$ cat src/rtl/wb_regfile_pkg.sv
// Shared definitions for the writeback register file: datapath width,
// register count, register-index type and branch-condition encodings.
// Latency: n/a (declarations only). Backpressure: n/a.
package wb_regfile_pkg;

  localparam int DW   = 8;  // datapath width, matches ALU a/b/t
  localparam int NREG = 4;  // general registers R0..R3

  typedef logic [1:0] reg_idx_t;

  // Branch test encodings on the cond input
  localparam logic [1:0] COND_ALWAYS = 2'b00;
  localparam logic [1:0] COND_CF     = 2'b01;
  localparam logic [1:0] COND_ZF     = 2'b10;
  localparam logic [1:0] COND_NEVER  = 2'b11;

endpackage

$ cat src/rtl/wb_flag_cond.sv
// Carry/zero flag register plus registered branch-condition evaluation.
// Latency: flags and take update one clock after their inputs. Backpressure: none.
// Ports: clk, rst_n; flag_en (qualified flag write), cf_in/zf_in; cond (branch test);
//        cf/zf (registered flags); take (registered decision from pre-update flags).
module wb_flag_cond (
  input  logic       clk,
  input  logic       rst_n,
  input  logic       flag_en,
  input  logic       cf_in,
  input  logic       zf_in,
  input  logic [1:0] cond,
  output logic       cf,
  output logic       zf,
  output logic       take
);
  import wb_regfile_pkg::*;

  logic take_nxt;

  // Evaluated against the flags as they stand before this edge, so a flag
  // update in the same cycle is only seen by the branch one cycle later.
  always_comb begin
    take_nxt = 1'b0;
    case (cond)
      COND_ALWAYS: take_nxt = 1'b1;
      COND_CF:     take_nxt = cf;
      COND_ZF:     take_nxt = zf;
      COND_NEVER:  take_nxt = 1'b0;
      default:     take_nxt = 1'b0;
    endcase
  end

  always_ff @(posedge clk or negedge rst_n) begin
    if (!rst_n) begin
      cf   <= 1'b0;
      zf   <= 1'b0;
      take <= 1'b0;
    end else begin
      take <= take_nxt;
      if (flag_en) begin
        cf <= cf_in;
        zf <= zf_in;
      end
    end
  end

endmodule

$ cat src/rtl/wb_regfile.sv
// Four-entry ALU writeback register file with flags, branch decision and write counter.
// Latency: writes/flags/take/wb_cnt update at the next edge; reads are combinational.
// Backpressure: none, every wb_valid cycle is accepted.
// Ports: clk, rst_n; wb_valid/wb_we/wb_dst/wb_data (register write); flag_we/cf_in/zf_in
//        (flag write); ra_sel/rb_sel -> ra_data/rb_data; cond -> take; cf, zf; wb_cnt.
// Build option: define WB_BYPASS_EN to forward wb_data to a read port that selects
//        the register being written in the same cycle.
module wb_regfile #(
  parameter int DW   = 8,
  parameter int NREG = 4
) (
  input  logic          clk,
  input  logic          rst_n,
  input  logic          wb_valid,
  input  logic          wb_we,
  input  logic [1:0]    wb_dst,
  input  logic [DW-1:0] wb_data,
  input  logic          flag_we,
  input  logic          cf_in,
  input  logic          zf_in,
  input  logic [1:0]    ra_sel,
  input  logic [1:0]    rb_sel,
  output logic [DW-1:0] ra_data,
  output logic [DW-1:0] rb_data,
  output logic          cf,
  output logic          zf,
  input  logic [1:0]    cond,
  output logic          take,
  output logic [7:0]    wb_cnt
);
  import wb_regfile_pkg::*;

  logic [DW-1:0] regs [NREG];
  logic          wr_acc;
  reg_idx_t      wr_idx;

  assign wr_acc = wb_valid & wb_we;
  assign wr_idx = wb_dst;

  always_ff @(posedge clk or negedge rst_n) begin
    if (!rst_n) begin
      for (int i = 0; i < NREG; i++) begin
        regs[i] <= '0;
      end
      wb_cnt <= 8'h00;
    end else if (wr_acc) begin
      regs[wr_idx] <= wb_data;
      wb_cnt       <= wb_cnt + 8'd1;  // wraps FF -> 00 naturally
    end
  end

`ifdef WB_BYPASS_EN
  // Forward the in-flight write so the ALU sees the new value without a stall.
  assign ra_data = (wr_acc && (ra_sel == wr_idx)) ? wb_data : regs[ra_sel];
  assign rb_data = (wr_acc && (rb_sel == wr_idx)) ? wb_data : regs[rb_sel];
`else
  assign ra_data = regs[ra_sel];
  assign rb_data = regs[rb_sel];
`endif

  wb_flag_cond u_flag_cond (
    .clk     (clk),
    .rst_n   (rst_n),
    .flag_en (wb_valid & flag_we),
    .cf_in   (cf_in),
    .zf_in   (zf_in),
    .cond    (cond),
    .cf      (cf),
    .zf      (zf),
    .take    (take)
  );

endmodule

$ cat config.mk
export PLATFORM = asap7
export DESIGN_NAME = wb_regfile
export DESIGN_NICKNAME = d
export VERILOG_FILES = /design/src/rtl/wb_regfile_pkg.sv /design/src/rtl/wb_flag_cond.sv /design/src/rtl/wb_regfile.sv
export SDC_FILE = /design/constraint.sdc
export NUM_CORES = 1
export LEC_CHECK = 0
export BUFFER_PORTS_ARGS = -buffer_cell BUFx2_ASAP7_75t_R
export CELL_PAD_IN_SITES_DETAIL_PLACEMENT = 2
export CELL_PAD_IN_SITES_GLOBAL_PLACEMENT = 2
export CORE_MARGIN = 1.5
export CORE_UTILIZATION = 34
export CORNER = BC
export DETAILED_ROUTE_END_ITERATION = 12
export PLACE_DENSITY_LB_ADDON = 0.15
export RECOVER_POWER = 50
export SYNTH_ARGS = -nofsm -noshare
export SYNTH_HDL_FRONTEND = slang
export SYNTH_SLANG_ARGS = --single-unit
$ cat constraint.sdc
# times in ps, capacitances in fF
create_clock -name clk -period 149 [get_ports clk]
set_clock_uncertainty 20 [all_clocks]
set_input_delay 7.45 -clock clk [delete_from_list [all_inputs] [get_ports clk]]
set_output_delay 7.45 -clock clk [all_outputs]
set_load 0.5 [all_outputs]
$ cat asap7_excerpts/config.mk
# Excerpt of asap7/config.mk
# A value set with ?= is a default, which the design's own settings replace.
export DONT_USE_CELLS          = *x1p*_ASAP7* *xp*_ASAP7*
export DONT_USE_CELLS          += SDF* ICG*
export PLACE_DENSITY ?= 0.60
export MIN_ROUTING_LAYER       ?= M2
export MIN_CLK_ROUTING_LAYER   ?= M4
export MAX_ROUTING_LAYER       ?= M7
$ cat asap7_excerpts/tech.lef
# Excerpt of asap7/lef/asap7_tech_1x_201209.lef
LAYER M2
  TYPE ROUTING ;
  DIRECTION HORIZONTAL ;
  WIDTH 0.018 ;
  PITCH 0.045 0.036 ;
END M2
LAYER M3
  TYPE ROUTING ;
  DIRECTION VERTICAL ;
  PITCH 0.036 ;
  WIDTH 0.018 ;
END M3
LAYER M4
  TYPE ROUTING ;
  DIRECTION HORIZONTAL ;
  PITCH 0.048 ;
  WIDTH 0.024 ;
END M4
LAYER M5
  TYPE ROUTING ;
  DIRECTION VERTICAL ;
  PITCH 0.048 ;
  WIDTH 0.024 ;
END M5
LAYER M6
  TYPE ROUTING ;
  DIRECTION HORIZONTAL ;
  PITCH 0.064 ;
  WIDTH 0.032 ;
END M6
LAYER M7
  TYPE ROUTING ;
  DIRECTION VERTICAL ;
  PITCH 0.064 ;
  WIDTH 0.032 ;
  TYPE ROUTING ;
  DIRECTION VERTICAL ;
END M7
# Excerpt of asap7/lef/asap7sc7p5t_28_R_1x_220121a.lef
SITE asap7sc7p5t
  CLASS CORE ;
  SIZE 0.054 BY 0.270 ;
END asap7sc7p5t
$ cat asap7_excerpts/setRC.tcl
# Excerpt of asap7/setRC.tcl
# kohm/um and fF/um, for estimates until the routed wires are extracted.
set_layer_rc -layer M2 -resistance 4.62311E-02 -capacitance 1.84542E-01
set_layer_rc -layer M3 -resistance 3.63251E-02 -capacitance 1.53955E-01
set_layer_rc -layer M4 -resistance 2.03083E-02 -capacitance 1.89434E-01
set_layer_rc -layer M5 -resistance 1.93005E-02 -capacitance 1.71593E-01
set_layer_rc -layer M6 -resistance 1.18619E-02 -capacitance 1.76146E-01
set_layer_rc -layer M7 -resistance 1.25311E-02 -capacitance 1.47030E-01
set_wire_rc -signal -resistance 3.23151E-02 -capacitance 1.73323E-01
set_wire_rc -clock -resistance 5.13971E-02 -capacitance 1.44549E-01
$ cat asap7_excerpts/cells.lib
/* Parts of the Liberty data used for synthesis and timing (excerpt, values as in the source). It
   holds, for a selection of cell families, the type with the most total area after synthesis of the
   first run. Some cells of the worst setup path after layout of the first run are included. Delay
   tables are given for some arcs of that path. Where several tables fit an arc's edges, the slowest
   sets its delay; tables that set no delay on this path are left out. The other tables are samples,
   cut to their first index points. Units and nominal conditions, the same in each file, are given
   once. Everything else is left out. */
/* asap7/lib/NLDM/asap7sc7p5t_AO_RVT_FF_nldm_211120.lib.gz */
library (asap7sc7p5t_AO_RVT_FF_nldm_211120) {
  delay_model : table_lookup;
  capacitive_load_unit (1,ff);
  leakage_power_unit : "1pW";
  time_unit : "1ps";
  voltage_unit : "1V";
  nom_temperature : 0;
  nom_voltage : 0.77;
  operating_conditions (PVT_0P77V_0C) {
    process : 1;
    temperature : 0;
    voltage : 0.77;
  }
  lu_table_template (delay_template_7x7_x1) {
    variable_1 : input_net_transition;
    variable_2 : total_output_net_capacitance;
  }
  cell (AO21x1_ASAP7_75t_R) {
    area : 0.08748;
    leakage_power () {
      value : 82.0151;
    }
    pin (Y) {
      direction : output;
      function : "(A1 * A2) + (B)";
      max_capacitance : 46.08;
      timing () {
        related_pin : "B";
        timing_sense : positive_unate;
        timing_type : combinational;
        when : "(!A1 * A2)";
        cell_fall (delay_template_7x7_x1) {
          index_1 ("5, 10, 20, 40, 80, 160, 320");
          index_2 ("0.72, 1.44, 2.88, 5.76, 11.52, 23.04, 46.08");
          values ( \
            "14.9859, 17.1689, 20.9613, 27.8794, 41.2786, 67.9014, 121.083", \
            "16.1007, 18.2854, 22.0666, 28.9953, 42.4014, 69.0261, 122.209", \
            "18.1893, 20.3957, 24.1997, 31.1317, 44.5267, 71.1549, 124.335", \
            "21.4145, 23.7052, 27.5874, 34.5734, 48.0512, 74.688, 127.859", \
            "26.231, 28.6314, 32.6428, 39.769, 53.2913, 80.0352, 133.199", \
            "33.7709, 36.3984, 40.5847, 47.8101, 61.3779, 88.0961, 141.433", \
            "45.2899, 48.1824, 52.787, 60.49, 74.245, 101.124, 154.347" \
          );
        }
      }
    }
    pin (A1) {
      direction : input;
      capacitance : 0.620008;
    }
    pin (A2) {
      direction : input;
      capacitance : 0.634173;
    }
    pin (B) {
      direction : input;
      capacitance : 0.634463;
    }
  }
}
/* asap7/lib/NLDM/asap7sc7p5t_SIMPLE_RVT_FF_nldm_211120.lib.gz */
library (asap7sc7p5t_SIMPLE_RVT_FF_nldm_250407) {
  lu_table_template (delay_template_7x7) {
    variable_1 : input_net_transition;
    variable_2 : total_output_net_capacitance;
  }
  cell (NAND2x1_ASAP7_75t_R) {
    area : 0.08748;
    pin (Y) {
      direction : output;
      function : "(!A) + (!B)";
      max_capacitance : 46.08;
      timing () {
        related_pin : "A";
        timing_sense : negative_unate;
        timing_type : combinational;
        cell_fall (delay_template_7x7) {
          index_1 ("5, 10, 20, 40, 80, 160, 320");
          index_2 ("0.72, 1.44, 2.88, 5.76, 11.52, 23.04, 46.08");
          values ( \
            "5.66927, 7.16922, 10.1039, 15.9125, 27.5107, 50.6501, 96.9405", \
            "6.52672, 8.19198, 11.166, 17.006, 28.6087, 51.7564, 98.1068", \
            "7.63134, 9.55224, 12.9468, 19.0134, 30.6546, 53.8143, 100.117", \
            "8.94421, 11.3913, 15.4823, 22.4075, 34.6387, 57.8623, 104.193", \
            "9.953, 13.2663, 18.6856, 27.2252, 41.2865, 65.868, 112.31", \
            "9.6086, 14.2916, 21.6946, 33.1222, 50.7565, 79.1378, 128.274", \
            "6.20106, 12.6839, 22.9249, 38.5928, 61.92, 97.5273, 154.559" \
          );
        }
      }
    }
    pin (A) {
      direction : input;
      capacitance : 1.07898;
    }
    pin (B) {
      direction : input;
      capacitance : 1.08055;
    }
  }
  cell (NOR2x1_ASAP7_75t_R) {
    area : 0.08748;
    cell_leakage_power : 45.8729;
    leakage_power () {
      value : 45.8729;
    }
    pin (Y) {
      direction : output;
      function : "(!A * !B)";
      max_capacitance : 46.08;
    }
    pin (A) {
      direction : input;
      capacitance : 1.08944;
    }
    pin (B) {
      direction : input;
      capacitance : 1.10419;
    }
  }
}
/* asap7/lib/NLDM/asap7sc7p5t_SEQ_RVT_FF_nldm_220123.lib */
library (asap7sc7p5t_SEQ_RVT_FF_nldm_220123) {
  power_lut_template (passive_power_template_7x1) {
    variable_1 : input_transition_time;
  }
  cell (DFFASRHQNx1_ASAP7_75t_R) {
    area : 0.37908;
    leakage_power () {
      value : 190.671;
    }
    pin (QN) {
      direction : output;
      function : "IQN";
      max_capacitance : 46.08;
    }
    pin (CLK) {
      direction : input;
      capacitance : 0.503152;
      internal_power () {
        when : "(!D * !RESETN * !SETN * !QN)";
        rise_power (passive_power_template_7x1) {
          index_1 ("5, 10, 20");
          values ( \
            "0.3345, 0.32966, 0.324972" \
          );
        }
      }
    }
    pin (D) {
      direction : input;
      capacitance : 0.623429;
    }
    pin (RESETN) {
      direction : input;
      capacitance : 0.802909;
    }
    pin (SETN) {
      direction : input;
      capacitance : 1.16446;
    }
    ff (IQN,IQNN) {
      clear : "!SETN";
      clocked_on : "CLK";
      next_state : "!D";
      preset : "!RESETN";
    }
  }
}
==> Word level (Yosys, flattened, before mapping) <==
Cells that the tools add are included.
{ "op_classes": {"addsub": 1, "eq_ne": 3, "reduce_logical": 2, "bitwise_logic": 5, "n_lt_le_gt_ge": 4, "n_mux": 10} }
{ "op_table": {"columns": ["operator", "count"], "rows": [
  ["$mux W8", 5],
  ["$bmux W8 S2", 2],
  ["$bwmux W32", 1],
  ["$demux W8 S2", 1],
  ["$ge A3 B3 Y1 const B", 3],
  ["$not A2 Y3", 3],
  ["$add A8 B1 Y8 const B", 1],
  ["$eq A2 B2 Y1 const B", 2],
  ["$pmux W1 S4", 1],
  ["$lt A3 B1 Y1 const B", 1],
  ["$and A1 B1 Y1", 2],
  ["$eq A2 B1 Y1 const B", 1],
  ["$logic_not A2 Y1", 1],
  ["$logic_and A1 B1 Y1", 1]
]} }
{ "word_totals": {"word_cells": 33, "input_bits": 23, "ff_bits": 43, "out_inout_bits": 27} }

==> Longest topological paths before layout <==
Gate-level depths: netlist of the first run.
{ "depth": {"word_depth": 6, "depth_mapped": 6, "mapped_depth_nobuf": 3} }

==> By module <==
Synthesis of the first run repeated with hierarchy kept, for this count alone.
{ "hier_totals": {"cells_unflattened": 267, "hier_area_um2": 36.917} }
{ "modules_own_cells": {"columns": ["mod", "cells_each", "instances", "seq_area_each_um2", "area_each_um2"], "rows": [
  ["wb_regfile", 254, 1, 15.163, 35.021],
  ["wb_flag_cond", 13, 1, 1.137, 1.895]
]} }

==> Least setup slack after synthesis of the first run <==
OpenSTA, ideal clock, no wires.
{ "synth_timing": {"path_type": "register to register", "start": "reg wb_cnt[1]", "end": "reg wb_cnt[6]", "arrival_time_ps": 135.0, "synth_period_minus_slack_ps": 169.7, "setup_time_ps": 14.7, "stages_incl_launch_ff": 4, "setup_slack_ps": -20.7, "required_ps": 114.3, "path_buffers": 0, "cell_sequence": "DFFASRHQNx1 > OR3x1 > OR5x1 > XNOR2x2"} }
{ "synth_via": {"elab_chain_cells": 1} }
{ "synth_rtl": {"columns": ["element", "line", "text"], "rows": [
  ["start, declared", "wb_regfile.sv:29", "output logic [7:0] wb_cnt"],
  ["start signal, assigned", "wb_regfile.sv:48", "wb_cnt <= wb_cnt + 8'd1;"],
  ["$add A8 B1 Y8", "wb_regfile.sv:48", null]
]} }
No other way between the ends.
A chain may end at the register's enable or synchronous reset.

==> Final worst setup path of the first run <==
{ "layout_timing": {"start": "reg regs[12] in the netlist's numbering", "end": "out ra_data[4]"} }
{ "layout_via": {"elab_chain_cells": 3} }
{ "layout_rtl": {"columns": ["element", "line", "text"], "rows": [
  ["start, declared", "wb_regfile.sv:33", "logic [DW-1:0] regs [NREG];"],
  ["start signal, assigned by index", "wb_regfile.sv:47", "regs[wr_idx] <= wb_data;"],
  ["$bmux W8 S2", "wb_regfile.sv:57", "assign ra_data = regs[ra_sel];"],
  ["$mux W8 (not written as such) (2 in series)", "wb_regfile.sv:57", null],
  ["end, declared", "wb_regfile.sv:23", "output logic [DW-1:0] ra_data,"]
]} }
No other way between the ends. The select of a mux whose other input is x is not followed.

==> The excerpt's cells in the synthesized netlist of the first run <==
{ "synth_cell_usage": {"columns": ["lib_cell", "count", "total_area_um2"], "rows": [
  ["DFFASRHQNx1", 43, 16.300],
  ["AO21x1", 55, 4.811],
  ["NOR2x1", 24, 2.100],
  ["NAND2x1", 18, 1.575],
  ["other types (23)", 128, 12.058],
  ["total", 268, 36.844]
]} }

==> Worst setup path after layout of the first run, arc by arc <==
Loads are pin plus wire capacitance. Wire resistance can move a delay away from a plain table lookup.
{ "layout_path_start": {"path_type": "register to output", "launch_clk_at_ps": 39.4} }
{ "layout_arcs": {"columns": ["lib_cell", "pins", "edge_in_out", "input_wire_delay_ps", "input_transition_ps", "fanout", "load_fF", "arc_delay_ps", "t_out_ps"], "rows": [
  ["DFFASRHQNx1", "CLK to QN", "rise to rise", 0.0, 28.1, 3, 3.42, 53.7, 93.1],
  ["NAND2x1", "A to Y", "rise to fall", 0.5, 31.2, 1, 0.64, 8.1, 101.8],
  ["OA211x2", "B to Y", "fall to fall", 0.1, 8.7, 1, 0.85, 25.5, 127.4],
  ["AO21x1", "B to Y", "fall to fall", 0.1, 9.7, 1, 0.94, 16.7, 144.1],
  ["BUFx3", "A to Y", "fall to fall", 0.1, 8.3, 1, 0.71, 12.4, 156.6]
]} }
{ "layout_path_end": {"arrival_time_ps": 156.7, "required_ps": 121.6, "setup_slack_ps": -35.1} }

==> results of run 1 <==
## synth_stat cells, drive strengths merged
| cell | count | share of area [%] |
|---|---|---|
| AO21 | 57 | 14 |
| DFFASRHQN | 43 | 44 |
| INV | 32 | 3.9 |
| NOR2 | 24 | 5.7 |
| NAND2 | 19 | 4.7 |
| BUF | 17 | 4.7 |
| OA211 | 16 | 5.1 |
| AOI21 | 15 | 4.7 |
| OA21 | 10 | 2.8 |
| OR4 | 10 | 2.8 |
| XNOR2 | 6 | 2.6 |
| AND2 | 4 | 1.3 |
| AND3 | 3 | 0.71 |
| OAI21 | 3 | 0.95 |
| OR3 | 3 | 0.71 |
| AND4 | 2 | 0.59 |
| OR5 | 2 | 0.63 |
| OR2 | 1 | 0.24 |
| TIEHI | 1 | 0.12 |
## layout make-up
cell class / count / area share [%]
tie cells: 43 / 3.52
flip-flops and latches: 43 / 30.5
clock buffers: 7 / 1.44
well taps: 76 / 4.14
multi-input cells: 175 / 32.4
inverters: 32 / 2.81
repair buffers: 169 / 25.2
## metrics by stage
step	cells	power (mW)	worst slack [ps]	hold WS, ps	utilization (%)
after CTS	536	1.64	-36.6	0.881	49.6
final	545	1.69	-35.1	2.73	50.3
after global placement	437	1.21	-13.1	-4.20	42.1
after floorplan	310	1.03	-19.9	-29.5	-
after detailed placement	437	1.22	-16.8	-4.09	42.1
after global routing	545	1.75	-40.4	2.06	50.3
## worst max-delay path by stage
| stage | endpoint | cells after the start | from | slack [ps] |
|---|---|---|---|---|
| after floorplan | wb_cnt[7] | 3 | wb_cnt[0] | -20 |
| after global placement | wb_cnt[7] | 3 | wb_cnt[1] | -13 |
| after detailed placement | wb_cnt[7] | 3 | wb_cnt[0] | -17 |
| after CTS | ra_data[4] | 4 | regs[12] | -37 |
| after global routing | rb_data[1] | 4 | regs[9] | -40 |
| final | ra_data[4] | 4 | regs[12] | -35 |
## what timing repair did
action / CTS / global route
hold buffers: 78 / 0
endpoints found under the hold margin: 82 / 0
pin swaps: 13 / 17
endpoints found under the setup margin: 25 / 27
resized for setup: 23 / 1
setup buffers: 15 / 9
## metal layers
metal / part of all wire [%] / global-route usage [%]
M2: 40 / 16.0
M3: 52 / 15.7
M4: 5.8 / 2.03
M5: 2.0 / 1.47
M6: 0 / 0
M7: 0 / 0
## flip-flops by register name (all words and copies together), names as in the netlist
name              flops
regs                 32
wb_cnt                8
u_flag_cond.cf        1
u_flag_cond.take      1
u_flag_cond.zf        1
## worst min-delay path: stages
cell    delay (ps)
BUFx2           10
BUFx2           17
INVx4            5
AND4x2          17
OA21x2          19
## cell families (layout without fill, tap and decap cells)
| logic type | Yosys count | in the layout | synth area share, % |
|---|---|---|---|
| AO/OA/AOI/OAI | 101 | 101 | 27.1 |
| AND/OR/NAND/NOR | 68 | 68 | 17.3 |
| buffers and inverters | 49 | 208 | 8.59 |
| flip-flops | 43 | 43 | 44.2 |
| XOR/XNOR | 6 | 6 | 2.61 |
| other | 1 | 43 | 0.119 |
## power by group
part,switching [mW],leakage [nW],internal (mW)
logic,0.317,20.6,0.493
registers,0.0963,5.05,0.530
clock network,0.137,0.598,0.121
total,0.550,26.3,1.14
==> flow_metrics.py, run 1 <==
metrics = {
    "outcome": {
        "status": "finished, violations left",
        "violations": "setup timing",
    },
    "placement": {
        "dpl.hpwl_um": 702,
        "place_area_um2": 44.8,
        "io_buffers": 49,
        "gp_congestion": 0.519,
    },
    "route": {
        "vias": 3264,
        "drt_first_pass_iters": 2,
        "m3_length_um": 564,
        "wl_m2_um": 440,
        "post_drt_wl_per_cell_um": 2.00,
        "drc": 0,
        "initialDrtViolationCount": 32,
        "vias_per_cell": 5.99,
        "finalWirelength_um": 1090,
        "ant_nets": 0,
        "dr_wl_m4_um": 63,
    },
    "clock_network": {
        "clk_pin_slew_worst_paths_ps": 28,
        "htreeDepth": 2,
        "cts_max_path_buffers": 2,
        "cts_tree": "done",
        "cts_buffers": 5,
        "root_buffer": "BUFx2",
        "cts.sinks": 43,
        "clock_latency_ps": 40,
    },
    "sta": {
        "clock.fmax_ghz": 5.43,
        "final_max_slew_viol_count": 0,
        "hold_viol": 0,
        "fin_tns_setup_ps": -596,
        "period_needed_ps": 184,
        "slew-limit-headroom_pct": 81.7,
        "fin_ws_ps": -35.1,
        "finalSetupViolCount": 25,
        "min_period_over_period_pct": 124,
        "worstMarginPinSlew_ps": 58.6,
        "rsz0062_at_grt": "true",
    },
    "finish": {
        "area_growth_pct": 45.2,
        "drive_gt1_share_pct": 47.5,
        "final_common_cell": "BUFx2",
        "diodes": 0,
        "final_cell_mix": "BUFx2 (115), AO21x1 (55), BUFx3 (54), DFFASRHQNx1 (43), TIEHIx1 (43)",
        "post-route-cell-area_um2": 53.5,
        "fin_nets": 492,
        "regArea_um2": 16.3,
        "n_fill_cell": 786,
        "multiInputGateArea_um2": 17.4,
    },
    "power": {
        "power_density_mw_per_mm2": 31700,
        "worst_ir_drop_vdd_v": 0.00714,
        "leakagePower_nw": 26.3,
    },
    "critical_path": {
        "startpoint_type": "flip-flop",
        "crit_chain": "NAND2x1, OA211x2, AO21x1, BUFx3",
        "cp_top_family": "flip-flops",
        "crit_type": "reg -> out",
        "r2r_cells": 3,
        "end_kind": "output pin",
        "rr_endpoint": "wb_cnt[7]",
        "crit_fanout": 3,
        "r2r-start": "wb_cnt[2]",
        "crit_arrival_ps": 157,
        "cpPeakStageDelay_ps": 54,
        "cp_num_buf_inv": 1,
        "rrSetupSlack_ps": -14,
        "cp.required_ps": 122,
        "slowest_stage": "DFFASRHQNx1",
    },
    "global_routing": {
        "grt_pass1_vias": 3273,
        "grt_pass1_wl_um": 1690,
        "track_usage_pct": 7.28,
        "grt_max_degree": 19,
        "gr-total-overflow": 0,
    },
    "yosys": {
        "netlist_instances": 268,
        "synth_warnings": 1,
        "synth.distinct_cells": 27,
        "seq_area_frac_synth_pct": 44.2,
        "synth.avg_cell_area_um2": 0.137,
        "synth-seq-cells": 43,
        "synth_area_um2": 36.8,
    },
    "die": {
        "io_pins": 50,
        "die_w_um": 13.4,
        "start_util_pct": 34.6,
        "die-area_um2": 180,
        "num_rows": 38,
        "core_area_um2": 106,
        "die_h_um": 13.4,
    },
    "hold_path": {
        "min_to": "regs[29]",
        "hold_class": "in -> reg",
        "hold_start": "wb_dst[0]",
        "whs_path_depth": 5,
    },
    "flow_run": {
        "max_cap_viol_count": 0,
    },
}
Note: power is estimated with default switching activity, not from simulation.
==> run 2, diff against run 1 <==
--- a/config.mk
+++ b/config.mk
@@ -13,7 +13,7 @@
 export CORNER = BC
 export DETAILED_ROUTE_END_ITERATION = 12
 export PLACE_DENSITY_LB_ADDON = 0.15
-export RECOVER_POWER = 50
+export RECOVER_POWER = 100
 export SYNTH_ARGS = -nofsm -noshare
 export SYNTH_HDL_FRONTEND = slang
 export SYNTH_SLANG_ARGS = --single-unit
==> run 2 against run 1 <==
The run still ends with setup timing unresolved. Routed wire length about the same. Sequential share of layout area up 0.14 points. Non-clock buffer count unchanged. Final area down 0.46%. Maximum frequency up 0.49%. Global-route usage unchanged. Clock power about the same. Sequential cell count unchanged. Via count up 0.37%. Total power down 0.38%. Final cell count unchanged. Clock-buffer cell count unchanged. Critical path type unchanged. Largest cell class unchanged.
==> flow_metrics.py, run 2 (synthesized netlist as in run 1, its figures left out) <==
metrics = {
    "die": {
        "core_area_um2": 106,
        "num_rows": 38,
        "die-area_um2": 180,
        "start_util_pct": 34.6,
        "die_h_um": 13.4,
        "io_pins": 50,
        "die_w_um": 13.4,
    },
    "outcome": {
        "violations": "setup timing",
        "status": "finished, violations left",
    },
    "critical_path": {
        "crit_fanout": 3,
        "rr_endpoint": "wb_cnt[7]",
        "cp.required_ps": 122,
        "end_kind": "output pin",
        "crit_type": "reg -> out",
        "cpPeakStageDelay_ps": 54,
        "r2r-start": "wb_cnt[2]",
        "rrSetupSlack_ps": -14,
        "slowest_stage": "DFFASRHQNx1",
        "cp_num_buf_inv": 1,
        "crit_chain": "NAND2x1, OA211x2, AO21x1, BUFx3",
        "r2r_cells": 3,
        "crit_arrival_ps": 156,
        "startpoint_type": "flip-flop",
        "cp_top_family": "flip-flops",
    },
    "finish": {
        "fin_nets": 492,
        "largestRegisters": "regs (32), wb_cnt (8)",
        "final_common_cell": "BUFx2",
        "top_register": "regs",
        "diodes": 0,
        "largest_reg_flops": 32,
        "drive_gt1_share_pct": 47.3,
        "area_growth_pct": 44.5,
        "final_cell_mix": "BUFx2 (124), AO21x1 (55), BUFx3 (46), DFFASRHQNx1 (43), TIEHIx1 (43)",
        "fin_util_pct": 50.1,
        "n_fill_cell": 789,
    },
    "power": {
        "power_density_mw_per_mm2": 31700,
        "leakagePower_nw": 25.9,
        "worst_ir_drop_vdd_v": 0.00713,
    },
    "placement": {
        "gp_congestion": 0.519,
        "dpl.hpwl_um": 702,
        "io_buffers": 49,
        "dp_slack_ps": -16.8,
    },
    "global_routing": {
        "track_usage_pct": 7.28,
        "gr-total-overflow": 0,
        "grt_pass1_vias": 3273,
        "grt_max_degree": 19,
        "grt_pass1_wl_um": 1690,
    },
    "sta": {
        "final_max_slew_viol_count": 0,
        "finalSetupViolCount": 32,
        "rsz0062_at_grt": "true",
        "slew-limit-headroom_pct": 80.9,
        "min_period_over_period_pct": 123,
        "period_needed_ps": 183,
        "worstMarginPinSlew_ps": 61.0,
        "hold_ws_ps": 2.84,
        "hold_viol": 0,
        "clock.fmax_ghz": 5.46,
        "fin_ws_ps": -34.3,
    },
    "clock_network": {
        "root_buffer": "BUFx2",
        "cts.sinks": 43,
        "cts_max_path_buffers": 2,
        "clk_pin_slew_worst_paths_ps": 28,
        "cts_tree": "done",
        "cts_buffers": 5,
        "clock_latency_ps": 40,
        "htreeDepth": 2,
    },
    "hold_path": {
        "hold_start": "wb_dst[0]",
        "hold_class": "in -> reg",
        "whs_path_depth": 5,
        "min_to": "regs[29]",
    },
    "route": {
        "vias": 3276,
        "wl_m2_um": 439,
        "drc": 0,
        "post_drt_wl_per_cell_um": 2.00,
        "vias_per_cell": 6.01,
        "m3_length_um": 562,
        "dr_wl_m4_um": 65,
        "finalWirelength_um": 1090,
        "drt_first_pass_iters": 2,
        "ant_nets": 0,
        "initialDrtViolationCount": 28,
    },
    "flow_run": {
        "max_cap_viol_count": 0,
    },
}
run 2: final cells by class:
class	instances	area (µm²)	area share (%)
flip-flops and latches	43	16.3	30.6
clock buffers	7	0.773	1.45
well taps	76	2.22	4.16
repair buffers	169	13.3	24.9
multi-input cells	175	17.3	32.5
tie cells	43	1.88	3.53
inverters	32	1.50	2.82
run 2: how the worst max path moves through the flow:
stage / start / end / depth (start not counted)
2_1_floorplan: wb_cnt[0] / wb_cnt[7] / 3
3_3_place_gp: wb_cnt[1] / wb_cnt[7] / 3
3_5_place_dp: wb_cnt[0] / wb_cnt[7] / 3
4_1_cts: regs[12] / ra_data[4] / 4
5_1_grt: regs[9] / rb_data[1] / 4
6_report: regs[9] / rb_data[1] / 4
run 2: stage by stage:
stage	area, µm²	TNS [ps]	std cells	power (mW)
after floorplan	38.7	-61.2	310	1.03
after global placement	44.8	-34.4	437	1.21
after detailed placement	44.8	-50.0	437	1.22
after CTS	52.8	-610	536	1.64
after global routing	53.2	-782	545	1.75
final	53.2	-636	545	1.69
run 2: layer usage:
layer	global-route usage (%)	up-vias	share of wire [%]
M5	1.47	0	2.0
M1	-	1264	-
M4	2.03	22	6.0
M2	16.0	1858	40
M7	0	-	0
M3	15.7	132	52
M6	0	0	0
run 2: repair_timing:
item / 4_1_cts / 5_1_grt
pin swaps: 13 / 17
hold buffers: 78 / 0
hold endpoints to repair: 82 / 0
setup buffers: 15 / 9
endpoints found under the setup margin: 25 / 27
cloned: 0 / 0
resized for setup: 23 / 1
run 2: tightest hold or removal path, delay by kind of cell:
| family | cells | cell delay [ps] |
|---|---|---|
| buffers and inverters | 3 | 32 |
| AOI/OAI and AO/OA | 1 | 19 |
| and+or+nand+nor | 1 | 18 |
run 2: power breakdown:
| part | switching [mW] | total [mW] | internal, mW |
|---|---|---|---|
| clock network | 0.138 | 0.259 | 0.121 |
| logic | 0.317 | 0.803 | 0.486 |
| registers | 0.0952 | 0.626 | 0.530 |
